==> src/rtl/bus_router_if.sv <==
// bus_router_if: core-to-router request/response bus plus router-to-target access bus.
// Ports (signals):
//   req_valid/req_ready/req_addr/req_we/req_wdata/req_wstrb : core request handshake
//   tgt_sel/tgt_addr/tgt_we/tgt_wdata/tgt_wstrb             : one-hot target access
//   tgt_ack/tgt_rdata                                        : per-target acknowledge and read data
//   rsp_valid/rsp_rdata/rsp_err                              : single-beat response to the core
// Modports: slave = router side, master = core/target environment side.
interface bus_router_if #(
    parameter int NUM_TARGETS = 2,
    parameter int ADDR_W = 30
);
    logic                        req_valid;
    logic                        req_ready;
    logic [ADDR_W-1:0]           req_addr;
    logic                        req_we;
    logic [31:0]                 req_wdata;
    logic [3:0]                  req_wstrb;
    logic [NUM_TARGETS-1:0]      tgt_sel;
    logic [ADDR_W-1:0]           tgt_addr;
    logic                        tgt_we;
    logic [31:0]                 tgt_wdata;
    logic [3:0]                  tgt_wstrb;
    logic [NUM_TARGETS-1:0]      tgt_ack;
    logic [NUM_TARGETS*32-1:0]   tgt_rdata;
    logic                        rsp_valid;
    logic [31:0]                 rsp_rdata;
    logic                        rsp_err;
    modport slave (
        input  req_valid, req_addr, req_we, req_wdata, req_wstrb, tgt_ack, tgt_rdata,
        output req_ready, tgt_sel, tgt_addr, tgt_we, tgt_wdata, tgt_wstrb, rsp_valid, rsp_rdata, rsp_err
    );
    modport master (
        output req_valid, req_addr, req_we, req_wdata, req_wstrb, tgt_ack, tgt_rdata,
        input  req_ready, tgt_sel, tgt_addr, tgt_we, tgt_wdata, tgt_wstrb, rsp_valid, rsp_rdata, rsp_err
    );
endinterface

==> src/rtl/bus_router.sv <==
// bus_router: decodes core word addresses to one of NUM_TARGETS regions and returns one response beat.
// Ports:
//   clk   : clock, rising edge
//   rst_n : synchronous active-low reset
//   bus   : bus_router_if.slave (core request, target access, response)
module bus_router #(
    parameter int NUM_TARGETS = 2,
    parameter int ADDR_W = 30,
    parameter logic [NUM_TARGETS*ADDR_W-1:0] REGION_BASE = {30'h3C00_0000, 30'h0000_0000},
    parameter logic [NUM_TARGETS*ADDR_W-1:0] REGION_MASK = {30'h3FFF_C000, 30'h3C00_0000},
    parameter int TIMEOUT = 15
) (
    input logic clk,
    input logic rst_n,
    bus_router_if.slave bus
);
    localparam int IDX_W = (NUM_TARGETS > 1) ? $clog2(NUM_TARGETS) : 1;
    localparam int CNT_W = $clog2(TIMEOUT + 1);

    typedef enum logic [1:0] {IDLE, ACCESS, RESP} state_t;

    state_t            state;
    state_t            state_nx;
    logic              hit;
    logic [IDX_W-1:0]  hit_idx;
    logic [IDX_W-1:0]  sel_idx;
    logic [CNT_W-1:0]  cnt;
    logic              ack_sel;
    logic              cnt_last;

    for (genvar i = 0; i < NUM_TARGETS; i++) begin : g_chk
        if ((REGION_BASE[i*ADDR_W +: ADDR_W] & ~REGION_MASK[i*ADDR_W +: ADDR_W]) != '0) begin : g_bad
            $fatal(1, "bus_router: region %0d base has bits outside its mask", i);
        end
    end
    if (TIMEOUT < 1) begin : g_bad_timeout
        $fatal(1, "bus_router: TIMEOUT must be at least 1");
    end

    // Scan from the top so the lowest matching index is the one left standing.
    always_comb begin
        hit = 1'b0;
        hit_idx = '0;
        for (int j = NUM_TARGETS - 1; j >= 0; j--) begin
            if ((bus.req_addr & REGION_MASK[j*ADDR_W +: ADDR_W]) == REGION_BASE[j*ADDR_W +: ADDR_W]) begin
                hit = 1'b1;
                hit_idx = IDX_W'(j);
            end
        end
    end

    assign ack_sel  = bus.tgt_ack[sel_idx];
    assign cnt_last = cnt == CNT_W'(TIMEOUT - 1);

    always_ff @(posedge clk) begin
        if (!rst_n)
            state <= IDLE;
        else
            state <= state_nx;
    end

    // Ack takes priority over the timeout in the same cycle.
    always_comb begin
        state_nx = (state == IDLE)   ? (bus.req_valid ? (hit ? ACCESS : RESP) : IDLE) :
                   (state == ACCESS) ? ((ack_sel || cnt_last) ? RESP : ACCESS) :
                                       IDLE;
    end

    always_comb begin
        bus.req_ready = state == IDLE;
        bus.rsp_valid = state == RESP;
        bus.tgt_sel   = (state == ACCESS) ? NUM_TARGETS'(1) << sel_idx : '0;
    end

    always_ff @(posedge clk) begin
        if (!rst_n) begin
            sel_idx       <= '0;
            cnt           <= '0;
            bus.tgt_addr  <= '0;
            bus.tgt_we    <= 1'b0;
            bus.tgt_wdata <= '0;
            bus.tgt_wstrb <= '0;
            bus.rsp_rdata <= '0;
            bus.rsp_err   <= 1'b0;
        end else if (state == IDLE && bus.req_valid) begin
            if (hit) begin
                sel_idx       <= hit_idx;
                cnt           <= '0;
                bus.tgt_addr  <= bus.req_addr;
                bus.tgt_we    <= bus.req_we;
                bus.tgt_wdata <= bus.req_wdata;
                bus.tgt_wstrb <= bus.req_wstrb;
            end else begin
                bus.rsp_rdata <= '0;
                bus.rsp_err   <= 1'b1;
            end
        end else if (state == ACCESS) begin
            if (ack_sel) begin
                bus.rsp_rdata <= bus.tgt_we ? 32'h0 : bus.tgt_rdata[32*sel_idx +: 32];
                bus.rsp_err   <= 1'b0;
            end else if (cnt_last) begin
                bus.rsp_rdata <= '0;
                bus.rsp_err   <= 1'b1;
            end else begin
                cnt <= cnt + 1'b1;
            end
        end
    end
endmodule

==> src/flat_wrapper.sv <==
// flat-port wrapper written by rule: the top's interface ports become plain ports
module bus_router_flat 
#(
    parameter int NUM_TARGETS = 2,
    parameter int ADDR_W = 30,
    parameter logic [NUM_TARGETS*ADDR_W-1:0] REGION_BASE = {30'h3C00_0000, 30'h0000_0000},
    parameter logic [NUM_TARGETS*ADDR_W-1:0] REGION_MASK = {30'h3FFF_C000, 30'h3C00_0000},
    parameter int TIMEOUT = 15
)
  (clk, rst_n, bus_req_valid, bus_req_addr, bus_req_we, bus_req_wdata, bus_req_wstrb, bus_tgt_ack, bus_tgt_rdata, bus_req_ready, bus_tgt_sel, bus_tgt_addr, bus_tgt_we, bus_tgt_wdata, bus_tgt_wstrb, bus_rsp_valid, bus_rsp_rdata, bus_rsp_err);
  bus_router_if #(.NUM_TARGETS(NUM_TARGETS), .ADDR_W(ADDR_W)) bus_i ();
  input logic clk;
  input logic rst_n;
  input wire logic [$bits(bus_i.req_valid)-1:0] bus_req_valid;
  input wire logic [$bits(bus_i.req_addr)-1:0] bus_req_addr;
  input wire logic [$bits(bus_i.req_we)-1:0] bus_req_we;
  input wire logic [$bits(bus_i.req_wdata)-1:0] bus_req_wdata;
  input wire logic [$bits(bus_i.req_wstrb)-1:0] bus_req_wstrb;
  input wire logic [$bits(bus_i.tgt_ack)-1:0] bus_tgt_ack;
  input wire logic [$bits(bus_i.tgt_rdata)-1:0] bus_tgt_rdata;
  output wire logic [$bits(bus_i.req_ready)-1:0] bus_req_ready;
  output wire logic [$bits(bus_i.tgt_sel)-1:0] bus_tgt_sel;
  output wire logic [$bits(bus_i.tgt_addr)-1:0] bus_tgt_addr;
  output wire logic [$bits(bus_i.tgt_we)-1:0] bus_tgt_we;
  output wire logic [$bits(bus_i.tgt_wdata)-1:0] bus_tgt_wdata;
  output wire logic [$bits(bus_i.tgt_wstrb)-1:0] bus_tgt_wstrb;
  output wire logic [$bits(bus_i.rsp_valid)-1:0] bus_rsp_valid;
  output wire logic [$bits(bus_i.rsp_rdata)-1:0] bus_rsp_rdata;
  output wire logic [$bits(bus_i.rsp_err)-1:0] bus_rsp_err;
  assign bus_i.req_valid = bus_req_valid;
  assign bus_i.req_addr = bus_req_addr;
  assign bus_i.req_we = bus_req_we;
  assign bus_i.req_wdata = bus_req_wdata;
  assign bus_i.req_wstrb = bus_req_wstrb;
  assign bus_i.tgt_ack = bus_tgt_ack;
  assign bus_i.tgt_rdata = bus_tgt_rdata;
  assign bus_req_ready = bus_i.req_ready;
  assign bus_tgt_sel = bus_i.tgt_sel;
  assign bus_tgt_addr = bus_i.tgt_addr;
  assign bus_tgt_we = bus_i.tgt_we;
  assign bus_tgt_wdata = bus_i.tgt_wdata;
  assign bus_tgt_wstrb = bus_i.tgt_wstrb;
  assign bus_rsp_valid = bus_i.rsp_valid;
  assign bus_rsp_rdata = bus_i.rsp_rdata;
  assign bus_rsp_err = bus_i.rsp_err;
  bus_router #(.NUM_TARGETS(NUM_TARGETS), .ADDR_W(ADDR_W), .REGION_BASE(REGION_BASE), .REGION_MASK(REGION_MASK), .TIMEOUT(TIMEOUT)) u_core (.clk(clk), .rst_n(rst_n), .bus(bus_i));
endmodule
==> config.mk <==
export PLATFORM = asap7
export DESIGN_NAME = bus_router_flat
export DESIGN_NICKNAME = d
export VERILOG_FILES = /design/src/rtl/bus_router_if.sv /design/src/rtl/bus_router.sv /design/src/flat_wrapper.sv
export SDC_FILE = /design/constraint.sdc
export NUM_CORES = 1
export LEC_CHECK = 0
export BUFFER_PORTS_ARGS = -buffer_cell BUFx2_ASAP7_75t_R
export CORE_MARGIN = 1.2
export CORE_UTILIZATION = 46
export CORNER = TC
export DETAILED_ROUTE_END_ITERATION = 12
export GPL_ROUTABILITY_DRIVEN = 0
export PLACE_DENSITY_LB_ADDON = 0.3
export SETUP_SLACK_MARGIN = 40.0
export SLEW_MARGIN = 20
export SYNTH_ARGS = -nofsm -noshare
export SYNTH_HDL_FRONTEND = slang
export SYNTH_SLANG_ARGS = --single-unit
==> constraint.sdc <==
# times in ps, capacitances in fF
create_clock -name clk -period 280 [get_ports clk]
set_input_delay 56 -clock clk [delete_from_list [all_inputs] [get_ports clk]]
set_output_delay 56 -clock clk [all_outputs]
set_load 2 [all_outputs]
== Word level (Yosys, flattened, before mapping) ==
Cells that the tools add are included.
Storage, ports and cells
  output and inout port bits: 104
  bits in registers: 107
  input port bits: 136
  logic and storage cells: 57
Operators by class
  shift operators: 2
  muxes and demuxes: 27
  order comparisons: 1
  add/sub/neg operators: 1
  reduce and logical (&&, ||, !) cells: 9
  equal/unequal tests: 8
Operators by type and width (number)
  2-to-1 mux 32 bit: 6
  indexed part select 64 x 7 -> 32 bit: 1
  zero test 30 bit: 1
  2-to-1 mux 4 bit: 5
  == test 16 bit, second input constant: 1
  2-to-1 mux 2 bit: 6
  2-to-1 mux 1 bit: 10
  inequality test 2 bit, second input constant: 3
  adder 4 x 1 -> 4 bit, second input constant: 1
  == test 4 bit, second input constant: 1
  AND reduction 4 bit: 1
  AND reduction 3 bit: 1
  nonzero test 3 bit: 1
  == test 2 x 1 -> 1 bit, second input constant: 1
  == test 2 bit, second input constant: 1
  zero test 2 bit: 1
  < comparator 1 x 2 -> 1 bit, second input constant: 1
  inequality test 2 x 1 -> 1 bit, second input constant: 1
  AND reduction 2 bit: 1
  nonzero test 2 bit: 1
  left shift 1 x 1 -> 2 bit, first input constant: 1
  logical AND 1 bit: 1
  logical OR 1 bit: 1

== Longest topological paths before layout ==
Gate-level depths: netlist of the first run.
  depth after elaboration: 6
  depth in mapped cells: 8
  mapped depth without buffers: 5

== Worst setup path after synthesis of the first run ==
OpenSTA, ideal clock, no wires.
  kind: input to register
  from: input bus_req_addr[24]
  to: register u_core.bus.rsp_rdata[30] (netlist name)
  buffers on the path: 2
  data arrival time: 235.8 ps
  path slack: 22.7 ps
  stages: 7
  setup time: 21.5 ps
  cell sequence: OR4x1 -> OR2x2 -> OA31x2 -> AO211x2 -> BUFx3 -> BUFx6f -> OAI22x1
Between the ends
  longest elaborated chain between the ends: 5
Ends and longest elaborated chain
  start, declared: RTL line flat_wrapper.sv:15  | input wire logic [$bits(bus_i.req_addr)-1:0] bus_req_addr;
  == test 16 bit: RTL line bus_router.sv:45  | if ((bus.req_addr & REGION_MASK[j*ADDR_W +: ADDR_W]) == REGION_BASE[j*ADDR_W +: ADDR_W]) begin
  2-to-1 mux 1 bit (2 in a row): RTL line bus_router.sv:45
  inequality test 2 bit (no line)
  AND reduction 3 bit (no line)
Every way passes these cells.
A chain may end at the register's enable or synchronous reset.

== Worst setup path in the final report of the first run ==
  from: register u_core.sel_idx
  to: register u_core.bus.rsp_rdata[6] (netlist name)
Between the ends
  longest elaborated chain between the ends: 5
Ends and longest elaborated chain
  start, declared: RTL line bus_router.sv:26  | logic [IDX_W-1:0] sel_idx;
  start signal, assigned: RTL line bus_router.sv:87  | sel_idx <= hit_idx;
  indexed part select 64 x 7 -> 32 bit or 2-to-1 mux 1 bit (tied branches): RTL line bus_router.sv:99, bus_router.sv:52
  2-to-1 mux 32 bit or 2-to-1 mux 1 bit (tied branches): RTL line bus_router.sv:99, bus_router.sv:52
  2-to-1 mux 32 bit: RTL line bus_router.sv:98  | if (ack_sel) begin
  2-to-1 mux 32 bit: RTL line bus_router.sv:97  | end else if (state == ACCESS) begin
  2-to-1 mux 32 bit: RTL line bus_router.sv:85  | end else if (state == IDLE && bus.req_valid) begin
Parallel ways exist; a longest one is shown, timed or not. The select of a mux whose other input is x is not followed.

==> results list, run 1 <==
- The flow ran to the end, and the final reports show no timing, DRC or antenna violations.
- Netlist area before placement: 72.5 um2
* CP Class: flip-flop to flip-flop
- Total routing resource utilization after global routing: under 10%
- VDD sags by at most 3.96 mV.
- The tool flagged a number of max-cap violations equal to 0.
* Setup-violating endpoint count in the final report: 0
* Buffer and inverter count on the worst path: 2
* Std-Cell Rows: 45
- Measured against its own limit, the worst slew margin works out to a little over half.
- Counting distinct cell types in the post-synthesis netlist gives 25.
* Largest clock skew in the final design: between 4 and 5 ps
* Worst flop-to-flop path endpoint: u_core.bus.rsp_rdata[6]$_SDFFE_PN0P_
- For this run, the number of Yosys warnings is 1.
- Max-slew violations: 0
- Chain of cells forming the critical path: BUFx6f, OA21x2, OR4x1, BUFx10, OAI22x1
- Combinational cells account for between 10% and 20% of the total power.
- Cells fill around 64% of the core in the end.
- Type of the worst min-delay path: input pin to flip-flop
* Sum of routed wire segments on M2: 669 um
* Switch Pwr: roughly 0.21 mW
* CP endpoint kind: flip-flop
- For this run, design rule violations remaining after detail routing come to 0.
- Number of violations reported at the end of detailed-routing iteration 0: between 100 and 150
* Synthesized-area fraction occupied by and/or/nand/nor cells: 8.87%
* Proportion of layout cells with a drive suffix above 1: 51.0%
- Worst reg2reg setup slack: 12 ps
* Final layout net count: just under 1000
- Clock latency on the worst-skew pair, taken at its later pin, is around 67 ps.
- Library cell used as clock root buffer: BUFx4_ASAP7_75t_R
- Timing would allow up to 3730 MHz.
- Averaged over all synthesized cells, the footprint is around 0.12 um2.
- Flip-flop and latch count after synthesis: around 110
- Sequential cells burn about half of the power.
- Summed over all cells, the static leakage comes to between 100 and 150 nW.
* Number of stages on the worst hold path: 2
- CTS sink count: ~110
- Entering global routing, the biggest net connects between 70 and 80 pins.
- Of the total synthesized cell area, the portion taken by full adders, half adders and majority gates is 0%.
* Count of nets left with antenna violations after detail routing: 0
* Cell area power density: a little over 9000 nW/um2
- Summing the areas of all compound-gate instances in the mapped netlist gives between 30% and 40% of the synthesized area.
* Parity-gate share of the synthesized area counting xor and xnor cells: 0%
* Area inside the core boundary: roughly 150 um2
* Main combinational cell family by area after synthesis: compound AO/OA/AOI/OAI gates
* Post-DP HPWL: ~1400 um
- STA puts the critical path data required time at ~330 ps.
- On the worst path, the slowest cell contributes a delay of between 70 and 80 ps.
- STA classifies the critical path startpoint as a flip-flop.
- TritonCTS built the clock tree.
* Avg Vias per Cell: approximately 6.6
* Peak fanout along the critical path: 16
- Total congestion overflow after global routing: 0
- Total number of vias: 6123
- At the worst endpoint, the arrival time is about 320 ps.
- Fraction of the yosys area taken by sequential cells: 43.0%
- The first global-routing pass estimated 2750 um of wire.
- In this run, CTS created clock tree buffers numbering 9.
- Final worst path period need: between 200 and 300 ps
- Wire segments on M4 add up to ~240 um in the final route.
* Launch point of the worst reg-to-reg path: u_core.sel_idx$_SDFFE_PN0P_
* Total negative slack: 0 ps
* Die area: 224 um2
* Number of cells produced by synthesis: slightly below 600
* Overall die height: 15.0 um
- Number of global-route vias before repair: 5745
- Setup repair after global routing could not meet its margin everywhere.
- The number of nets in the synthesized netlist is 723.
- Number of cells on the worst reg-to-reg path: 5
- CTS H-tree depth: 3
- Total iterations of the first detailed-routing run: 4
* Actual transition at the worst max-transition pin: between 100 and 150 ps
- Broken down by cell family, the worst path's largest delay share belongs to flip-flops.
* Width of the chip: ~15 um
- Endpoint with the worst hold slack: u_core.bus.tgt_addr[3]$_SDFFE_PN0P_
- In this run the tool buffered the top-level ports with between 200 and 250 buffer cells.
- Of the total power, the share spent switching nets is a little under a quarter.
- The repair_antennas step left the layout with diodes totalling 0.
- Ports: between 200 and 250
* Relative contribution of the clock network to total power: between 30% and 40%
- Hold-fix buffers at CTS: 0
* Hold wc startpoint: bus_req_addr[3]
- The internal power of the cells totals about 0.68 mW.
- Starting utilization of the core area: between 40% and 50%
* Number of buffers on the longest clock path: 2
- Wire length reported by the detailed router: approximately 1800 um
- The slowest stage of the critical path belongs to the cell DFFHQNx2_ASAP7_75t_R.
* Crit share post-route: 95.7%
- Compared with the post-synthesis result, the final layout area differs by 34.0%.
* Hold violation total from the final report: 0
* Clock transition at path regs: 30 ps
- Routed wire length on M3: slightly below 800 um
- Dividing the detail-routed wire length by the instance count gives roughly 1.9 um.
## repair_timing
item | 4_1_cts | 5_1_grt
setup buffers | 7 | 9
pin swaps | 5 | 17
endpoints found under the setup margin | 25 | 109
resized for setup | 14 | 36
cloned | 1 | 5
endpoints found under the hold margin | 0 | 0
## sequential cells by signal, indices dropped and copies added (netlist names)
signal	flops
u_core.bus.rsp_rdata	32
u_core.bus.rsp_err	1
u_core.bus.tgt_addr	30
u_core.cnt	4
u_core.state	2
u_core.bus.tgt_wstrb	4
u_core.bus.tgt_we	1
u_core.sel_idx	1
u_core.bus.tgt_wdata	32
## layout make-up
class	count	area [um2]
sequential	107	31.2
tap	90	2.62
timing repair buffer	286	23.8
fill	813	54.4
clock buffer	15	2.13
clock inverter	1	0.102
inverter	148	6.50
multi-input combinational	286	30.8
## worst max path at each step
stage                           startpoint                                   end  slack (ps)  depth (start not counted)
2_1_floorplan             bus_req_addr[29]  u_core.bus.tgt_wdata[4]$_SDFFE_PN0P_          26                          7
3_3_place_gp              bus_req_addr[18]  u_core.bus.tgt_wdata[6]$_SDFFE_PN0P_           4                          7
3_5_place_dp              bus_req_addr[29]  u_core.bus.tgt_wdata[8]$_SDFFE_PN0P_           2                          7
4_1_cts        u_core.sel_idx$_SDFFE_PN0P_  u_core.bus.rsp_rdata[6]$_SDFFE_PN0P_          17                          7
5_1_grt        u_core.sel_idx$_SDFFE_PN0P_                        bus_tgt_sel[0]           8                          3
6_report       u_core.sel_idx$_SDFFE_PN0P_  u_core.bus.rsp_rdata[6]$_SDFFE_PN0P_          12                          5
## cell usage after synthesis
master	count	area (um2)
OA21x2_ASAP7_75t_R	43	4.39
OA31x2_ASAP7_75t_R	2	0.437
OR3x1_ASAP7_75t_R	1	0.0875
AO211x2_ASAP7_75t_R	1	0.233
BUFx6f_ASAP7_75t_R	15	2.19
AND5x1_ASAP7_75t_R	2	0.233
NAND2x1_ASAP7_75t_R	36	3.15
AO31x2_ASAP7_75t_R	1	0.233
AND3x1_ASAP7_75t_R	6	0.525
INVx2_ASAP7_75t_R	1	0.0583
BUFx3_ASAP7_75t_R	1	0.0875
OR2x2_ASAP7_75t_R	1	0.0875
INVx1_ASAP7_75t_R	147	6.43
AOI21x1_ASAP7_75t_R	2	0.233
AND4x1_ASAP7_75t_R	4	0.408
OAI22x1_ASAP7_75t_R	32	4.67
AND2x2_ASAP7_75t_R	8	0.700
AO21x1_ASAP7_75t_R	68	5.95
OA211x2_ASAP7_75t_R	64	7.46
BUFx2_ASAP7_75t_R	30	2.19
NOR2x1_ASAP7_75t_R	6	0.525
DFFHQNx1_ASAP7_75t_R	107	31.2
AOI211x1_ASAP7_75t_R	1	0.175
AO221x1_ASAP7_75t_R	1	0.146
OR4x1_ASAP7_75t_R	7	0.714
## metal layers
layer | up-vias | GRT usage (%) | share of wire (%)
M1 | 2425 | - | -
M2 | 3056 | 20.6 | 37
M3 | 489 | 16.9 | 43
M4 | 153 | 4.21 | 13
M5 | 0 | 4.37 | 6.7
M6 | 0 | 0 | 0
M7 | - | 0 | 0
## cells in the final DEF, fill, tap and decap left out, drive strengths merged
cell	netlist	final
BUF	46	301
INV	148	149
DFFHQN	107	107
AO21	68	68
OA211	64	64
OA21	43	43
NAND2	36	36
OAI22	32	32
AND2	8	8
OR4	7	7
NOR2	6	6
AND3	6	6
AND4	4	4
AND5	2	2
OA31	2	2
AOI21	2	2
AO31	1	1
AOI211	1	1
AO221	1	1
OR2	1	1
AO211	1	1
OR3	1	1
## power groups by stage
stage | Clock [mW] | Combinational, mW | Sequential [mW]
6_report | 0.296 | 0.131 | 0.460
4_1_cts | 0.299 | 0.124 | 0.460
5_1_grt | 0.311 | 0.137 | 0.460
2_1_floorplan | 0 | 0.0743 | 0.481
3_5_place_dp | 0 | 0.121 | 0.481
3_3_place_gp | 0 | 0.119 | 0.480
## through the flow
stage | hold slack, ps | setup WS, ps | cells | instance area, um2 | power (mW)
CTS | 14.0 | 16.7 | 919 | 94.5 | 0.884
global route | 10.3 | 7.90 | 933 | 97.2 | 0.908
detailed placement | 51.8 | 1.88 | 895 | 91.1 | 0.602
floorplan | 50.4 | 25.7 | 587 | 73.0 | 0.555
finish | 15.9 | 12.1 | 933 | 97.2 | 0.887
global placement | 51.6 | 4.12 | 895 | 91.1 | 0.600
## cells by family (layout without fill, tap and decap cells)
family,after synthesis,count (layout)
AO/OA/AOI/OAI,215,215
buffers and inverters,194,450
flip-flops,107,107
AND/OR/NAND/NOR,71,71
No activity file was read; power rests on OpenSTA's default activity.
==> run 2: changes to the inputs <==
--- a/config.mk
+++ b/config.mk
@@ -12,6 +12,7 @@
 export DETAILED_ROUTE_END_ITERATION = 12
 export GPL_ROUTABILITY_DRIVEN = 0
 export PLACE_DENSITY_LB_ADDON = 0.3
+export REMOVE_ABC_BUFFERS = 1
 export SETUP_SLACK_MARGIN = 40.0
 export SLEW_MARGIN = 20
 export SYNTH_ARGS = -nofsm -noshare
==> results list, run 2 (synthesis results as in run 1) <==
- Avg Vias per Cell: 6.60 (+0.58%)
* Die area: 224 um2 (unchanged)
- IR drop worst, VDD: 2.90 mV (-27%)
- Sequential group share of total power: 54.1% (+2.2 points)
- Category of the worst setup path launch point: flip-flop
- The number of optimization iterations in the first detailed-route pass was 4 (unchanged).
* Width of the chip: 15.0 um (unchanged)
* Achievable frequency: 3840 MHz (+2.8%)
- Max-slew violations: 0 (unchanged)
- RSZ-0062 raised after global routing: yes
- The number of failing setup endpoints in the final timing report is 0 (unchanged).
- Number of global-route vias before repair: 5752 (+0.12%)
- The power per unit of standard cell area is 8850 nW/um2 (-3.0%).
- The final clock skew was 4.33 ps (-0.0849 ps).
* Number of buffers on the longest clock path: 2 (unchanged)
- The count of buffering cells on the critical path with inverters included was 2 (unchanged).
* Cell Int Power: 0.645 mW (-4.8%)
* Type of the worst min-delay path: input pin to flip-flop
* Final worst path period need: 261 ps (-7.30 ps)
- Switching power share of the total: 24.2% (+0.61 points)
* Largest net degree at the start of global routing: 78 (unchanged)
- The leakage dissipation is 99.5 nW (-2.3%).
- Total CTS buffers: 9 (unchanged)
- CTS tree: built
- Slew Limit Headroom: 58.0% (+3.8 points)
- Most frequent cells in the layout: 236 x BUFx2_ASAP7_75t_R, 146 x INVx1_ASAP7_75t_R, 106 x DFFHQNx1_ASAP7_75t_R
- The largest registers in the layout are u_core.bus.rsp_rdata: 32 flops, u_core.bus.tgt_wdata: 32 flops, u_core.bus.tgt_addr: 30 flops.
* Peak fanout along the critical path: 5 (-11)
- On the critical path, the stage with the largest delay is an instance of DFFHQNx2_ASAP7_75t_R.
- The clock transition at the register clock pins on the worst setup and hold paths after CTS was 30 ps (about the same).
- The part of the cycle the worst path needs came to 93.1% (-2.6 points).
- Most used cell along the critical path: BUFx3_ASAP7_75t_R
* Layout area overhead: 32.6%
- The clock sink count was 107 (unchanged).
- Total congestion overflow after global routing: 0 (unchanged)
- The setup slack at placement came to -5.55 ps (-7.44 ps).
- Worst endpoint required time: 333 ps (about the same)
* Total number of vias: 6139 (+0.26%)
- The number of fillers in the final layout came to 816 (+0.37%).
- The average wire length per cell after detail routing came to 2.02 um (+3.9%).
- Quantity of I/O buffers inserted on ports: 239 (unchanged)
* Wire length reported by the detailed router: 1880 um (+3.6%)
* Total routing resource utilization after global routing: 9.91% (+0.57 points)
- The initial core utilization came to 47.8% (unchanged).
- The worst stage delay on the critical path was 73 ps (-3 ps).
- The setup path with the least slack is of type flip-flop to flip-flop.
- The number of H-tree levels came to 3 (unchanged).
- The cell row count was 45 (unchanged).
- Total negative slack: 0 ps (unchanged)
- Hold violation total from the final report: 0 (unchanged)
* Total area of sequential cells: 31.2 um2 (unchanged)
* CP Data Arrival Time: 313 ps (-7 ps)
- The post-route antenna net violation count came to 0 (unchanged).
- The number of I/O pins is 240 (unchanged).
* Chain of cells forming the critical path: BUFx3, OA21x2, BUFx3, AND3x4, AOI211x1, AO221x1
* Wire length of the first global-routing pass: 2890 um (+5.2%)
- Leaving out fill and tap cells, the most frequent cell in the layout is BUFx2_ASAP7_75t_R.
- The switching power summed over all nets came to 0.206 mW (-1.6%).
- Overall die height: 15.0 um (unchanged)
* Least setup slack across all paths after layout: 19.4 ps (+7.30 ps)
* Util after Layout: 63.4% (-0.70 points)
- The iteration-0 DRC count of the detailed router was 160 (+20%).
* Ant. Diodes: 0 (unchanged)
- Share of power burned in combinational logic: 14.9% (+0.2 points)
* DRC viols: 0 (unchanged)
- Family of cells with the greatest summed delay on the critical path: compound AO/OA/AOI/OAI gates
- Actual transition at the worst max-transition pin: 134 ps (-12.1 ps)
- Relative contribution of the clock network to total power: 31.0% (-2.4 points)
- STA classifies the critical path endpoint as a flip-flop.
- The run finished with clean final reports.
- Area of the multi-input gates: 30.7 um2 (-0.28%)
* Total of max-cap violations: 0 (unchanged)
* Non-filler instance count after layout: 930 (-0.32%)
* Final layout net count: 971 (-0.31%)
* Post-Route Hold Slack: 16.8 ps (+0.882 ps)
- Library cell used as clock root buffer: BUFx4_ASAP7_75t_R
- Post-DP HPWL: 1390 um (+1.6%)
* Proportion of layout cells with a drive suffix above 1: 50.8% (-0.17 points)
* Area inside the core boundary: 152 um2 (unchanged)
* Placed insts: 895 (unchanged)
- The insertion delay of the later-clocked pin in the worst-skew pair was 66 ps (about the same).
[run 2: layer usage]
layer / vias to the layer above / track usage (%) / routed length [um]
M1: 2419 / - / -
M2: 3143 / 22.0 / 698
M3: 483 / 17.1 / 788
M4: 94 / 6.12 / 302
M5: 0 / 3.77 / 90
M6: 0 / 0 / 0
M7: - / 0 / 0
[run 2: what timing repair did]
| item | 4_1_cts | 5_1_grt |
|---|---|---|
| cloned | 5 | 1 |
| resized for setup | 26 | 5 |
| hold buffers | 0 | 0 |
| pin swaps | 24 | 6 |
| setup buffers | 12 | 1 |
| endpoints found under the setup margin | 87 | 80 |
[run 2: cell type report]
| cell class | count | area share, % |
|---|---|---|
| Sequential cell | 107 | 32.5 |
| Clock buffer | 14 | 1.84 |
| Inverter | 148 | 6.77 |
| Clock inverter | 2 | 0.152 |
| Timing Repair Buffer | 283 | 24.1 |
| Tap cell | 90 | 2.73 |
| Multi-Input combinational cell | 286 | 32.0 |
[run 2: through the flow]
| step | cell area [um2] | power [mW] |
|---|---|---|
| 2_1_floorplan | 68.0 | 0.539 |
| 3_5_place_dp | 91.2 | 0.602 |
| 4_1_cts | 95.7 | 0.854 |
| 5_1_grt | 96.1 | 0.871 |
| 3_3_place_gp | 91.2 | 0.601 |
| 6_report | 96.1 | 0.851 |
[run 2: final timing paths]
| path | from | cells after the start | slack, ps | to |
|---|---|---|---|---|
| max | u_core.sel_idx$_SDFFE_PN0P_ | 6 | 19 | u_core.cnt[1]$_SDFFE_PN0P_ |
| min | bus_req_addr[13] | 2 | 17 | u_core.bus.tgt_addr[13]$_SDFFE_PN0P_ |
| max reg2reg | u_core.sel_idx$_SDFFE_PN0P_ | 6 | 19 | u_core.cnt[1]$_SDFFE_PN0P_ |
| min reg2reg | u_core.bus.rsp_rdata[16]$_SDFFE_PN0P_ | 1 | 50 | u_core.bus.rsp_rdata[16]$_SDFFE_PN0P_ |
[run 2: power by group through the flow]
| stage | clock [mW] | combinational (mW) | sequential, mW |
|---|---|---|---|
| floorplan | 0 | 0.0584 | 0.481 |
| global placement | 0 | 0.121 | 0.480 |
| detailed placement | 0 | 0.121 | 0.481 |
| CTS | 0.268 | 0.126 | 0.460 |
| global route | 0.279 | 0.132 | 0.461 |
| finish | 0.264 | 0.127 | 0.460 |
==> run 3: changes to the inputs <==
--- a/config.mk
+++ b/config.mk
@@ -6,7 +6,8 @@
 export NUM_CORES = 1
 export LEC_CHECK = 0
 export BUFFER_PORTS_ARGS = -buffer_cell BUFx2_ASAP7_75t_R
-export CORE_MARGIN = 1.2
+export CORE_ASPECT_RATIO = 0.6
+export CORE_MARGIN = 2
 export CORE_UTILIZATION = 46
 export CORNER = TC
 export DETAILED_ROUTE_END_ITERATION = 12
==> results list, run 3 (synthesis results as in run 1) <==
* DRC viols: 0 (unchanged)
* Most frequent cells in the layout: 235 x BUFx2_ASAP7_75t_R, 146 x INVx1_ASAP7_75t_R, 106 x DFFHQNx1_ASAP7_75t_R
* Total iterations of the first detailed-routing run: 4 (unchanged)
- The switching power summed over all nets was 0.228 mW (+11%).
* Final layout net count: 958 (-1.3%)
* CP Data Arrival Time: 313 ps (about the same)
- Clock transition at path regs: 37 ps (+7 ps)
- Total of max-cap violations: 0 (unchanged)
- The leakage dissipation was 95.6 nW (-3.9%).
- Final design area excluding fillers: 94.1 um2 (-2.1%)
* Relative contribution of the clock network to total power: 32.5% (+1.5 points)
- The number of I/O pins came to 240 (unchanged).
- The wire length after detailed routing came to 1970 um (+4.7%).
- The setup slack at placement is -2.77 ps (+2.79 ps).
- CP endpoint kind: flip-flop
- Area inside the core boundary: 153 um2 (+0.67%)
- IR drop worst, VDD: 4.64 mV (+60%)
- The TritonCTS buffer count was 9 (unchanged).
- Worst-Skew Late Latency: 67 ps (about the same)
- Largest clock skew in the final design: 4.83 ps (+0.503 ps)
* Max-slew violations: 0 (unchanged)
- The combinational cell fraction of total power came to 14.4% (-0.5 points).
- The internal cell power was 0.639 mW (-0.89%).
- Total number of vias: 6116 (-0.37%)
- Total congestion overflow after global routing: 0 (unchanged)
- The fraction of final layout cells sized beyond drive strength 1 was 50.2% (-0.65 points).
- Width of the chip: 20.2 um (+35%)
- Setup-violating endpoint count in the final report: 0 (unchanged)
- Avg Vias per Cell: 6.82 (+3.3%)
- The placed instance area is 90.1 um2 (-1.3%).
* Crit share post-route: 92.8% (-0.22 points)
- The buffer depth of the longest clock path came to 2 (unchanged).
* Overall die height: 13.7 um (-8.2%)
- The number of fillers in the final layout is 796 (-2.5%).
- The initial core utilization is 47.5% (-0.32 points).
- RSZ-0062 raised after global routing: yes
- The worst slew margin relative to its limit came to 53.1% (-4.9 points).
- The maximum operating frequency was 3850 MHz (+0.24%).
- The switching share of total power is 26.3% (+2.1 points).
- The minimum clock period is 260 ps (-0.615 ps).
- Peak fanout along the critical path: 32 (+27)
- Ant. Diodes: 0 (unchanged)
* Largest net degree at the start of global routing: 78 (unchanged)
- Number of global-route vias before repair: 5797 (+0.78%)
- The average wire length per cell after detail routing is 2.19 um (+8.5%).
* CTS sink count: 107 (unchanged)
- Category of the worst setup path launch point: flip-flop
- The global-route total usage across every layer was 8.26% (-1.6 points).
- The cell row count is 35 (-22%).
- The minimum setup slack in the final design was 20.0 ps (+0.615 ps).
* CP Class: flip-flop to flip-flop
* CTS tree: built
- Number of violations reported at the end of detailed-routing iteration 0: 139 (-13%)
* Most frequent standard cell in the layout excluding fill and tap cells: BUFx2_ASAP7_75t_R
- The power per unit of standard cell area is 9210 nW/um2 (+4.0%).
* Hold violation total from the final report: 0 (unchanged)
* Sequential group share of total power: 53.0% (-1.1 points)
* Type of the worst min-delay path: input pin to flip-flop
- The worst-margin pin slew was 150 ps (+15.8 ps).
- Total negative slack: 0 ps (unchanged)
- Die area: 277 um2 (+24%)
- The number of H-tree levels is 3 (unchanged).
* Wire length of the first global-routing pass: 3010 um (+4.3%)
- Registers with the most flip-flops: u_core.bus.rsp_rdata: 32 flops, u_core.bus.tgt_wdata: 32 flops, u_core.bus.tgt_addr: 30 flops
- Relative to the synthesized area, the layout overhead comes to 29.8%.
* Count of nets left with antenna violations after detail routing: 0 (unchanged)
* Quantity of I/O buffers inserted on ports: 239 (unchanged)
* Outcome: finished, final reports clean
- Hold-fix buffers at CTS: 0 (unchanged)
* Library cell used as clock root buffer: BUFx4_ASAP7_75t_R
- The required time of the critical path is 333 ps (about the same).
- Post-DP HPWL: 1570 um (+13%)
run 3: changes by cell type in the layout (fill, tap and decap cells not counted), moves of 2 or more:
cell                 before  now
NAND2x1_ASAP7_75t_R      35   33
BUFx10_ASAP7_75t_R        4    1
INVx5_ASAP7_75t_R         0    2
BUFx3_ASAP7_75t_R        30   17
INVx3_ASAP7_75t_R         2    0
NAND2x2_ASAP7_75t_R       1    3
BUFx8_ASAP7_75t_R         2    0
BUFx6f_ASAP7_75t_R       10   14
run 3: area by class of cell:
type                       count  area [um2]  area share (%)
clock inverter                 5       0.816           0.868
sequential                   107        31.2            33.2
multi-input combinational    286        30.6            32.5
inverter                     148        6.50            6.91
clock buffer                  11        1.47            1.56
timing repair buffer         270        21.5            22.8
tap                           70        2.04            2.17
run 3: what timing repair did:
action,in CTS,in global routing
setup buffers,6,1
cloned,3,0
pin swaps,32,3
gates resized for setup,24,4
endpoints found under the setup margin,40,73
run 3: critical path: stages, from the launching register on:
cell and delay, ps:
DFFHQNx2_ASAP7_75t_R 71, BUFx6f_ASAP7_75t_R 25, OA21x2_ASAP7_75t_R 32, OR4x1_ASAP7_75t_R 44, BUFx10_ASAP7_75t_R 35, OAI22x1_ASAP7_75t_R 24
run 3: final timing paths:
kind                                                             from                                     to  slack [ps]  depth (start not counted)
worst max-delay path                      u_core.sel_idx$_SDFFE_PN0P_  u_core.bus.rsp_rdata[10]$_SDFFE_PN0P_          20                          5
worst min-delay path                                bus_req_wdata[28]  u_core.bus.tgt_wdata[28]$_SDFFE_PN0P_          12                          2
worst max register to register            u_core.sel_idx$_SDFFE_PN0P_  u_core.bus.rsp_rdata[10]$_SDFFE_PN0P_          20                          5
worst min register to register  u_core.bus.rsp_rdata[13]$_SDFFE_PN0P_  u_core.bus.rsp_rdata[13]$_SDFFE_PN0P_          49                          1
run 3: power by group through the flow:
stage / clock network, mW / logic [mW] / registers, mW
2_1_floorplan: 0 / 0.0584 / 0.481
3_3_place_gp: 0 / 0.118 / 0.480
3_5_place_dp: 0 / 0.120 / 0.480
4_1_cts: 0.286 / 0.125 / 0.460
5_1_grt: 0.298 / 0.131 / 0.460
6_report: 0.282 / 0.125 / 0.460
run 3: routing by layer:
layer	share of wire, %	GRT usage [%]	wire length [um]	up-vias
M1	-	-	-	2393
M2	35	16.3	682	3084
M4	11	4.24	224	191
M7	0	0	0	-
M6	0	0	0	0
M3	43	15.2	855	448
M5	10	5.10	205	0
run 3: stage by stage:
stage / hold slack, ps / total power, mW / std cells / utilization (%)
after CTS: 12.0 / 0.871 / 896 / 61.5
after global routing: 7.59 / 0.889 / 897 / 61.7
after floorplan: 50.5 / 0.539 / 541 / -
after global placement: 51.4 / 0.598 / 871 / 59.0
after detailed placement: 51.8 / 0.600 / 871 / 59.0
final: 12.0 / 0.867 / 897 / 61.7
